## config.mk

```make
export PLATFORM = asap7
export DESIGN_NAME = dm_hart_ctl
export DESIGN_NICKNAME = d
export VERILOG_FILES = /design/src/rtl/dm_hart_ctl.sv
export SDC_FILE = /design/constraint.sdc
export NUM_CORES = 1
export LEC_CHECK = 0
export BUFFER_PORTS_ARGS = -buffer_cell BUFx2_ASAP7_75t_R
export CAP_MARGIN = 20
export CELL_PAD_IN_SITES_DETAIL_PLACEMENT = 1
export CELL_PAD_IN_SITES_GLOBAL_PLACEMENT = 1
export CORE_MARGIN = 1
export CORE_UTILIZATION = 35
export CORNER = BC
export DETAILED_ROUTE_END_ITERATION = 12
export PLACE_DENSITY = 0.75
export SKIP_LAST_GASP = 1
export SLEW_MARGIN = 20
export SYNTH_ARGS = -nofsm -noshare
export SYNTH_HDL_FRONTEND = slang
export SYNTH_SLANG_ARGS = --single-unit
```

## constraint.sdc

```tcl
# times in ps, capacitances in fF
create_clock -name clk -period 220 [get_ports clk]
set_clock_uncertainty 10 [all_clocks]
set_input_delay 33 -clock clk [delete_from_list [all_inputs] [get_ports clk]]
set_output_delay 33 -clock clk [all_outputs]
set_load 0.5 [all_outputs]
```

## src/rtl/dm_hart_ctl.sv

```systemverilog
// Debug Module hart controller: DMI dmcontrol/dmstatus/abstractcs/command registers for one hart,
// sequencing halt/resume requests and abstract command execution over debug_if.
module dm_hart_ctl #(
  parameter int unsigned PROGBUF_SIZE = 2,
  parameter int unsigned DATA_COUNT   = 1
) (
  input  logic        clk,
  input  logic        rst_n,
  input  logic        reg_wr,
  input  logic        reg_rd,
  input  logic [6:0]  reg_addr,
  input  logic [31:0] reg_wdata,
  output logic [31:0] reg_rdata,
  output logic        reg_rvalid,
  output logic        dm_active,
  output logic        halt_req,
  output logic        resume_req,
  output logic [31:0] command,
  output logic        exec,
  input  logic        halted,
  input  logic        done,
  input  logic        write,
  input  logic        bus,
  input  logic        haltresume,
  input  logic        exception
);

  localparam logic [6:0] ADDR_DMCONTROL  = 7'h10;
  localparam logic [6:0] ADDR_DMSTATUS   = 7'h11;
  localparam logic [6:0] ADDR_ABSTRACTCS = 7'h16;
  localparam logic [6:0] ADDR_COMMAND    = 7'h17;

  localparam logic [4:0] PB_SIZE = 5'(PROGBUF_SIZE);
  localparam logic [3:0] D_COUNT = 4'(DATA_COUNT);

  localparam logic [2:0] ERR_NONE     = 3'd0;
  localparam logic [2:0] ERR_BUSY     = 3'd1;
  localparam logic [2:0] ERR_NOTSUP   = 3'd2;
  localparam logic [2:0] ERR_EXC      = 3'd3;
  localparam logic [2:0] ERR_HALTRES  = 3'd4;
  localparam logic [2:0] ERR_BUS      = 3'd5;

  typedef enum logic {IDLE, EXEC} state_t;

  state_t      state, state_n;
  logic        busy;
  logic        haltreq;
  logic        resumeack;
  logic [2:0]  cmderr, cmderr_n;
  logic [31:0] rd_mux;
  logic [7:0]  cmdtype;
  logic        wr_ctl, clear, wr_cmd, wr_acs;
  logic        cmd_accept, resume_accept;

  // data0 updates are handled elsewhere; write is part of the interface only
  logic unused;
  assign unused = write;

  assign cmdtype = reg_wdata[31:24];
  assign wr_ctl  = reg_wr && (reg_addr == ADDR_DMCONTROL);
  assign clear   = wr_ctl && !reg_wdata[0];
  assign wr_cmd  = reg_wr && dm_active && (reg_addr == ADDR_COMMAND);
  assign wr_acs  = reg_wr && dm_active && (reg_addr == ADDR_ABSTRACTCS);

  // quick access (type 1) may start on a running hart; the hart itself reports that case
  assign cmd_accept = wr_cmd && (state == IDLE) && (cmderr == ERR_NONE) &&
                      ((cmdtype == 8'd1) || (((cmdtype == 8'd0) || (cmdtype == 8'd2)) && halted));

  assign resume_accept = wr_ctl && dm_active && reg_wdata[0] && reg_wdata[30] && !reg_wdata[31] &&
                         halted && (state == IDLE);

  assign halt_req = haltreq && dm_active;

  always_ff @(posedge clk) begin
    if (!rst_n || clear) state <= IDLE;
    else                 state <= state_n;
  end

  always_comb begin
    state_n = state;
    case (state)
      IDLE: if (cmd_accept) state_n = EXEC;
      EXEC: if (done)       state_n = IDLE;
      default:              state_n = IDLE;
    endcase
  end

  always_comb begin
    exec = (state == EXEC);
    busy = (state == EXEC);
  end

  // error codes are only recorded into a clear cmderr and stay until written back to zero
  always_comb begin
    cmderr_n = cmderr;
    if (busy && done && (cmderr_n == ERR_NONE)) begin
      if (exception)       cmderr_n = ERR_EXC;
      else if (bus)        cmderr_n = ERR_BUS;
      else if (haltresume) cmderr_n = ERR_HALTRES;
    end
    if (wr_acs) begin
      if (!busy)                       cmderr_n = cmderr_n & ~reg_wdata[10:8];
      else if (cmderr_n == ERR_NONE)   cmderr_n = ERR_BUSY;
    end
    if (wr_cmd) begin
      if (busy) begin
        if (cmderr_n == ERR_NONE) cmderr_n = ERR_BUSY;
      end else if (cmderr == ERR_NONE) begin
        if (cmdtype > 8'd2)   cmderr_n = ERR_NOTSUP;
        else if (!cmd_accept) cmderr_n = ERR_HALTRES;
      end
    end
  end

  always_comb begin
    rd_mux = 32'h0;
    case (reg_addr)
      ADDR_DMCONTROL:  rd_mux = {haltreq, 29'b0, 1'b0, dm_active};
      ADDR_DMSTATUS:   rd_mux = {14'b0, {2{resumeack}}, 4'b0, {2{~halted}}, {2{halted}},
                                 1'b1, 3'b0, 4'd2};
      ADDR_ABSTRACTCS: rd_mux = {3'b0, PB_SIZE, 11'b0, busy, 1'b0, cmderr, 4'b0, D_COUNT};
      default:         rd_mux = 32'h0;
    endcase
  end

  always_ff @(posedge clk) begin
    if (!rst_n || clear) begin
      dm_active  <= 1'b0;
      haltreq    <= 1'b0;
      resume_req <= 1'b0;
      resumeack  <= 1'b0;
      cmderr     <= ERR_NONE;
      command    <= 32'h0;
      reg_rdata  <= 32'h0;
      reg_rvalid <= 1'b0;
    end else begin
      reg_rvalid <= reg_rd;
      if (reg_rd) reg_rdata <= rd_mux;
      cmderr <= cmderr_n;
      if (wr_ctl) begin
        dm_active <= 1'b1;
        if (dm_active) haltreq <= reg_wdata[31];
      end
      // resume_req is held until the hart is seen running again
      if (resume_accept) begin
        resume_req <= 1'b1;
        resumeack  <= 1'b0;
      end else if (resume_req && !halted) begin
        resume_req <= 1'b0;
        resumeack  <= 1'b1;
      end
      if (cmd_accept) command <= reg_wdata;
    end
  end

endmodule

```

==> results of run 1 <==
-- cell usage after synthesis, types with 2 or more instances --
master and count:
AO21x1 28, NOR3x1 2, OA211x2 28, AND5x1 2, AND4x1 6, AOI22x1 2
NAND3x1 2, NAND2x1 5, NOR2x1 13, OA21x2 10, AOI21x1 5, OR5x1 2
OAI22x1 5, AND3x1 2, AND2x2 6, DFFHQNx1 51, BUFx3 2, OR4x1 6
BUFx6f 3, OR2x2 3, INVx1 62, OAI21x1 3, BUFx2 31
-- per-stage QoR --
step,util (%),setup slack (ps)
2_1_floorplan,-,13.08
3_3_place_gp,45.26,16.73
3_5_place_dp,45.26,14.33
4_1_cts,47.82,18.69
5_1_grt,47.97,12.93
6_report,47.97,20.00
-- flip-flops by register name, indices dropped and copies added, names as in the netlist --
name and cells:
command 32, reg_rdata 10, cmderr 3, dm_active 1, exec 1, haltreq 1, reg_rvalid 1, resume_req 1
resumeack 1
-- cell families (layout without fill, tap and decap cells) --
family,count (synthesis),after routing
flip-flops,51,51
AO/OA/AOI/OAI,84,84
AND/OR/NAND/NOR,52,52
buffers and inverters,99,210
other,1,20
-- cell type report --
type | instances | share of cell area (%)
well taps | 72 | 4.507
multi-input cells | 136 | 31.30
inverters | 63 | 6.009
repair buffers | 139 | 22.79
flip-flops and latches | 51 | 31.92
clock buffers | 8 | 1.596
tie cells | 20 | 1.878
-- metal layers --
layer	global-route usage (%)	routed length, um	part of all wire [%]	vias to the layer above
M7	0	0	0	-
M1	-	-	-	1169
M2	14.64	333	40	1486
M5	2.974	54	6.4	0
M4	2.634	63	7.5	65
M3	14.15	387	46	153
M6	0	0	0	0
-- worst reg2reg max path, stage by stage (launching register included) --
cell and delay (ps):
DFFHQNx1 50, INVx4 10, AND4x1 26, AND4x2 35, BUFx3 23, AO21x1 33, NOR2x1 13
-- final timing paths --
path	slack (ps)	cells after the start	endpoint	from
setup / recovery	20	6	command[31]	dm_active
hold / removal	1	3	reg_rvalid	reg_rd
setup reg to reg	20	6	command[31]	dm_active
hold reg to reg	29	1	command[30]	command[30]
-- timing repair --
item                                   CTS  global route
hold buffers                            24             2
endpoints found under the hold margin   24             2
setup buffers                            0             0
-- where the power goes --
part | switching [mW] | internal (mW)
sequential | 0.000197 | 0.348
clock | 0.107 | 0.0735
combinational | 0.0297 | 0.0310
total | 0.137 | 0.452
==> results.md, run 1 <==
* Outcome: finished clean
* Final nets at 465
* Crit path required time at 251 ps
* Final setup fails at 0
* Routed Antenna Nets at 0
* Most frequent cells in the layout: BUFx2 (129), INVx1 (62), DFFHQNx1 (51)
* Clock Tree Buf Depth at 2
* Initial Utilization at between 30% and 40%
* RSZ-0062 raised after global routing: no
* Worst skew pair latency at 42 ps
* Worst setup SP type: flop
* Crit path capture type: flop
* Vias at 2873
* Pwr dens at 12640 mW/mm2
* Dominant cell type by area after synthesis: DFFHQNx1
* Placed cell count at 455
* Simple-Gate Fraction of Synth Area at around 15%
* First-pass GRT wire length at approximately 1400 um
* Sequential area share after synthesis at 42.29%
* Worst slew margin at ~85%
* Quantity of I/O buffers inserted on ports at 96
* Fin Hold WS at approximately 1.5 ps
* CP Class: reg2reg
* Asr flop ratio synth at 0%
* Synthesized area at 35.17 um2
* Area of the multi-input gates at 14.58 um2
* Max incr delay on CP at 50 ps
* Routed WL per cell at 1.714 um
* HP Class: in2reg
* Yosys reg bits at slightly above 50
* Max cap viols at 0
* Final Cell Area at 46.58 um2
* Area Growth Syn to Fin at 32.46%
* Total congestion overflow at 0
* Post-DP HPWL at 671.4 um
* Leak at 29.89 nW
* Fin crit share at roughly 91%
* Share of cells above drive strength 1 at 47.48%
* Post-DP Area at 43.94 um2
* Max Transition Viols Final at 0
* Dominant synthesized flop cell: DFFHQNx1
* # diodes at 0
* Accumulated negative setup slack at 0 ps
* Placer Congestion at 0.5320
* Crit path time final at 200.0 ps
* Compound-gate portion of the synthesized area at 26.20%
* Chip width at around 12 um
* Synth Warn # at 1
* DIE AREA at 144.6 um2
* Worst IR drop on VDD at 4.343 mV
* H-Tree Depth at 2
* CTS buffer count at 5
* Pin count of the biggest net entering global routing at 20
* CP Cell Sequence: INVx4, AND4x1, AND4x2, BUFx3, AO21x1, NOR2x1
* Max Fclk at approximately 5000 MHz
* DIE HEIGHT at about 12 um
* Drt pass-1 iters at 2
* Leading cell type in the layout, fill and taps excluded: BUFx2
* CP max stage cell: DFFHQNx1
* Average cell area after synthesis at 0.1225 um2
* Worst-margin pin slew at 47.63 ps
* Gate Count Post-Synth at approximately 290
* Adder-cell area share of the yosys netlist at 0%
* DRT iter0 DRCs at 29
* CTS clk-pin slew, worst paths at 32 ps
* Drt drc at 0
* FILL cells at 726
* TritonCTS clock tree: built
* Tot GR Track Use at under 10%
* Synth top area share at 42.29%
* Maximum fanout along the worst path at 9
* Top delay family on crit path: simple AND/OR/NAND/NOR gates
* Count of cell types in the netlist at 31
* CTS resizes at 0
* Main combinational cell family by area after synthesis: compound AO/OA/AOI/OAI gates
* Xor and xnor area share after synthesis at 0%
* Arr. time, crit path at 231 ps
* Endpoints failing hold at 0
* Total power at 0.5889 mW
* Core area at 97.10 um2
* Worst Path Buf+Inv at 2
* Register area at 14.87 um2
* CTS Root Cell: BUFx2
* Std-Cell Rows at 36
* Largest cells by area after synthesis: DFFHQNx1 (42%), OA211x2 (9.3%), INVx1 (7.7%)
* Mean number of vias per cell at 5.875
* Routed WL at 838 um
* Num Clock Sinks at approximately 50
* IO Count at 118
* Final non-filler cell total at 489
* Vias in the first global route at 2979
Note: power is estimated with default switching activity, not from simulation.
==> run 2, diff against run 1 <==
Settings changed: CORE_UTILIZATION 35 to 36, PLACE_DENSITY 0.75 to 0.77.
==> results.md, run 2 (synthesis gave the netlist of run 1 again) <==
* Placer Congestion at 0.5224
* H-Tree Depth at 2
* Pwr dens at 12830 mW/mm2
* Switching share of power at 23.96%
* Max FFs per register at 32
* Fin crit share at between 90% and 100%
* M2 WL at 314 um
* Power share of the clock group at 31.6%
* Reg-to-reg startpoint: dm_active
* Most flop-heavy register: command
* Worst skew pair latency at 43 ps
* Routed Antenna Nets at 0
* Vias in the first global route at 3001
* Combinational share of power at ~10%
* Std-Cell Rows at 36
* Worst setup SP type: flop
* Final nets at 466
* FILL cells at 716
* Routed WL at approximately 850 um
* Max Fclk at a little under 5000 MHz
* DIE HEIGHT at between 10 and 15 um
* Final non-filler cell total at 490
* Arr. time, crit path at 227 ps
* HP Class: in2reg
* Mean number of vias per cell at 5.896
* Quantity of I/O buffers inserted on ports at 96
* Drt pass-1 iters at 2
* M3 Wirelength at 376 um
* Pin count of the biggest net entering global routing at 29
* DIE AREA at around 140 um2
* Sink of the worst hold path: cmderr[0]
* IO Count at 118
* Net Sw Power at 0.1433 mW
* CP max stage cell: DFFHQNx1
* Routed WL per cell at 1.727 um
* Hold path cells at 3
* Initial Utilization at 36.81%
* Drt drc at 0
* Max Transition Viols Final at 0
* Max incr delay on CP at 50 ps
* Most frequent cells in the layout: BUFx2 (130), INVx1 (62), DFFHQNx1 (51)
* Total congestion overflow at 0
* DRT iter0 DRCs at 25
* Endpoints failing hold at 0
* WL M4 at 94 um
* CP Class: reg2reg
* RSZ-0062 raised after global routing: no
* Leading cell type in the layout, fill and taps excluded: BUFx2
* Tot GR Track Use at 7.344%
* R2r endpoint: command[23]
* Crit path time final at just over 200 ps
* Outcome: finished clean
* Core area at 95.53 um2
* Accumulated negative setup slack at 0 ps
* TritonCTS clock tree: built
* Sequential Power Share at around three fifths
* Worst-margin pin slew at 52.51 ps
* Worst r2r path cells at 6
* Max cap viols at 0
* CTS Root Cell: BUFx2
* CP Cell Sequence: INVx4, AND4x1, AND4x2, BUFx6f, AO21x1, OA211x2
* Share of cells above drive strength 1 at roughly 48%
* Crit path required time at about 240 ps
* Crit path from: dm_active
* Area Growth Syn to Fin at 32.55%
* CTS clk-pin slew, worst paths at 34 ps
* Clock Tree Buf Depth at 2
* Num Clock Sinks at 51
* Biggest regs: command: 32 flops, reg_rdata: 10 flops, cmderr: 3 flops
* CTS buffer count at 5
* Chip width at around 12 um
* Worst IR drop on VDD at 3.763 mV
* Post-DP HPWL at 658.9 um
* First-pass GRT wire length at 1337 um
* Final setup fails at 0
* Leak at 29.81 nW
* Placed cell count at 453
* Crit path capture type: flop
* Maximum fanout along the worst path at 17
* Reg2Reg Setup Slack at 17 ps
* Worst slew margin at a little over four fifths
* Vias at 2889
* # diodes at 0
* Min-delay src: reg_wdata[8]
* Internal at 0.4546 mW
## run 2: changes by cell type in the layout (fill, tap and decap cells not counted), sizes merged
cell / previous run / this run
INV: 63 / 64
## run 2: critical path: cells and delay by family, from the launching register on
family                 cells  cell delay, ps
AOI/OAI and AO/OA          2              35
and+or+nand+nor            2              63
buffers and inverters      2              30
DFF                        1              50
## run 2: layout make-up
cell class                      count  area (um2)  area share [%]
Sequential cell                    51       14.87           31.90
Multi-Input combinational cell    136       14.58           31.28
Timing Repair Buffer              140       10.60           22.74
Inverter                           63       2.799           6.006
Tap cell                           72       2.100           4.504
Tie cell                           20      0.8748           1.877
Clock buffer                        7      0.7144           1.533
Clock inverter                      1     0.07290          0.1564
## run 2: metal layers
metal	part of all wire (%)	vias to the layer above	global-route usage, %
M4	11	67	3.644
M5	7.2	0	2.875
M2	37	1482	15.18
M1	-	1171	-
M6	0	0	0
M3	44	169	14.41
M7	0	-	0
## run 2: how the worst max path moves through the flow
| stage | endpoint | slack [ps] | cells past startpoint |
|---|---|---|---|
| final | command[23] | 17 | 6 |
| after CTS | command[17] | 18 | 6 |
| after global placement | command[11] | 13 | 7 |
| after detailed placement | command[19] | 9 | 7 |
| after global routing | command[22] | 10 | 6 |
| after floorplan | cmderr[2] | 13 | 8 |
## run 2: power by group through the flow
stage | sequential [mW] | combinational [mW] | clock (mW)
after global routing | 0.348 | 0.0646 | 0.202
after global placement | 0.362 | 0.0491 | 0
after CTS | 0.348 | 0.0606 | 0.193
after floorplan | 0.362 | 0.0283 | 0
final | 0.348 | 0.0612 | 0.189
after detailed placement | 0.362 | 0.0496 | 0
## run 2: stage by stage
| stage | instance area, um2 | hold slack, ps | power, mW | util [%] | setup slack [ps] |
|---|---|---|---|---|---|
| floorplan | 36.00 | 24.01 | 0.3899 | - | 13.08 |
| global placement | 43.71 | 27.07 | 0.4107 | 45.76 | 12.67 |
| detailed placement | 43.71 | 27.33 | 0.4113 | 45.76 | 9.111 |
| CTS | 46.54 | 0.1461 | 0.6016 | 48.72 | 17.83 |
| global route | 46.61 | 1.667 | 0.6145 | 48.79 | 10.47 |
| finish | 46.61 | 2.140 | 0.5979 | 48.79 | 16.95 |
## run 2: timing repair
action / in CTS / in global routing
hold buffers: 28 / 1
resized for setup: 0 / 0
setup buffers: 0 / 0
endpoints found under the hold margin: 31 / 1
==> run 3, diff against run 2 <==
Settings changed: CORE_UTILIZATION 36 to 39, PLACE_DENSITY 0.77 to 0.82.
Clock period 220 ps to 250 ps, I/O delays scaled along.
==> results.md, run 3 (synthesis gave the netlist of run 1 again) <==
* Vias in the first global route at 2870
* Accumulated negative setup slack at 0 ps
* CTS buffer count at 5
* Internal at 0.3795 mW
* Max cap viols at 0
* Max Fclk at 4814 MHz
* DIE HEIGHT at 11.50 um
* IO Count at approximately 120
* Combinational share of power at under 10%
* Core area at 86.75 um2
* Routed WL per cell at 1.828 um
* Routed WL at 837 um
* Most frequent cells in the layout: BUFx2 (112), INVx1 (62), DFFHQNx1 (51)
* Pwr dens at 11340 mW/mm2
* M4 Track Usage GR at 3.036%
* Power share of the clock group at 29.7%
* Pin count of the biggest net entering global routing at 30
* DIE AREA at 132.1 um2
* Max FFs per register at 32
* HP Class: in2reg
* First-pass GRT wire length at between 1000 and 1500 um
* Fin crit share at 83.09%
* Biggest regs: command: 32 flops, reg_rdata: 10 flops, cmderr: 3 flops
* Total power at 0.5014 mW
* Mean number of vias per cell at 5.950
* Std-Cell Rows at 34
* CTS Root Cell: BUFx2
* Worst setup SP type: flop
* H-Tree Depth at 2
* RSZ-0062 raised after global routing: no
* Worst skew pair latency at between 40 and 50 ps
* Chip width at 11.50 um
* Worst-margin pin slew at 81.33 ps
* Leak at 27.78 nW
* Crit path time final at 207.7 ps
* Drt pass-1 iters at 4
* Final setup fails at 0
* Clock Tree Buf Depth at 2
* Maximum fanout along the worst path at 19
* Fin Hold WS at 2.026 ps
* Num Clock Sinks at 51
* Tot GR Track Use at 7.782%
* Routed Antenna Nets at 0
* Post-CTS Setup Bufs at 0
* Max Transition Viols Final at 0
* Placer Congestion at between 0.5 and 0.6
* Final nets at 438
* Global route hottest layer: M2
* Crit path required time at 283 ps
* Post-DP HPWL at around 660 um
* Sequential Power Share at between 60% and 70%
* Leading cell type in the layout, fill and taps excluded: BUFx2
* Vias at 2725
* Drt drc at 0
* Total congestion overflow at 0
* Net Sw Power at between 0.1 and 0.15 mW
* Worst slew margin at 74.58%
* Crit path capture type: flop
* Global-route track usage on M3 at between 10% and 20%
* Arr. time, crit path at about 240 ps
* Outcome: finished clean
* Area Growth Syn to Fin at 25.70%
* CTS clk-pin slew, worst paths at 33 ps
* Share of cells above drive strength 1 at 43.85%
* DRT iter0 DRCs at 47
* Switching share of power at 24.31%
* Worst IR drop on VDD at 2.809 mV
* Quantity of I/O buffers inserted on ports at 96
* Most flop-heavy register: command
* Initial Utilization at between 40% and 50%
* # diodes at 0
* Routing usage on M2 at 15.98%
* Endpoints failing hold at 0
* TritonCTS clock tree: built
* CP Class: reg2reg
[run 3: changes by cell type in the layout (fill, tap and decap cells not counted), sizes merged]
cell	previous run	this run
BUF	147	120
INV	64	63
[run 3: power by group through the flow]
stage / registers (mW) / logic [mW] / clock network, mW
finish: 0.306 / 0.0465 / 0.149
CTS: 0.306 / 0.0432 / 0.151
detailed placement: 0.318 / 0.0427 / 0
global route: 0.306 / 0.0492 / 0.160
floorplan: 0.318 / 0.0249 / 0
global placement: 0.318 / 0.0422 / 0
[run 3: worst max-delay path, cell delays in order, from the launching register on]
cell and delay [ps]:
DFFHQNx1 50, INVx4 10, AND4x1 26, AND4x2 32
NAND3x1 23, BUFx6f 26, OA211x2 27
[run 3: layout make-up]
class	instances	area (um2)
Fill cell	673	42.54
Clock buffer	8	0.6707
Sequential cell	51	14.87
Inverter	63	2.799
Tap cell	68	1.983
Timing Repair Buffer	112	8.427
Multi-Input combinational cell	136	14.58
Tie cell	20	0.8748
[run 3: worst paths after layout]
kind | start | endpoint | slack, ps | depth (start not counted)
worst max register to register | dm_active | command[18] | 42 | 6
worst min-delay path | reg_wdata[7] | command[7] | 2 | 2
worst min register to register | command[27] | command[27] | 29 | 1
worst max-delay path | dm_active | command[18] | 42 | 6
[run 3: what timing repair did]
item | 4_1_cts | 5_1_grt
hold endpoints to repair | 1 | 9
hold buffers | 1 | 9
resized for setup | 0 | 0
[run 3: through the flow]
step | instances | worst slack [ps] | utilization (%) | area (um2)
floorplan | 306 | 43.08 | - | 36.00
global placement | 440 | 30.86 | 49.34 | 42.81
detailed placement | 440 | 28.34 | 49.34 | 42.81
CTS | 449 | 43.47 | 50.20 | 43.55
global route | 458 | 36.06 | 50.96 | 44.21
finish | 458 | 42.28 | 50.96 | 44.21
[run 3: routing by layer]
layer / wire length [um] / vias to the layer above
M7: 0 / -
M6: 0 / 0
M5: 66 / 0
M4: 63 / 68
M3: 387 / 152
M2: 319 / 1390
M1: - / 1115
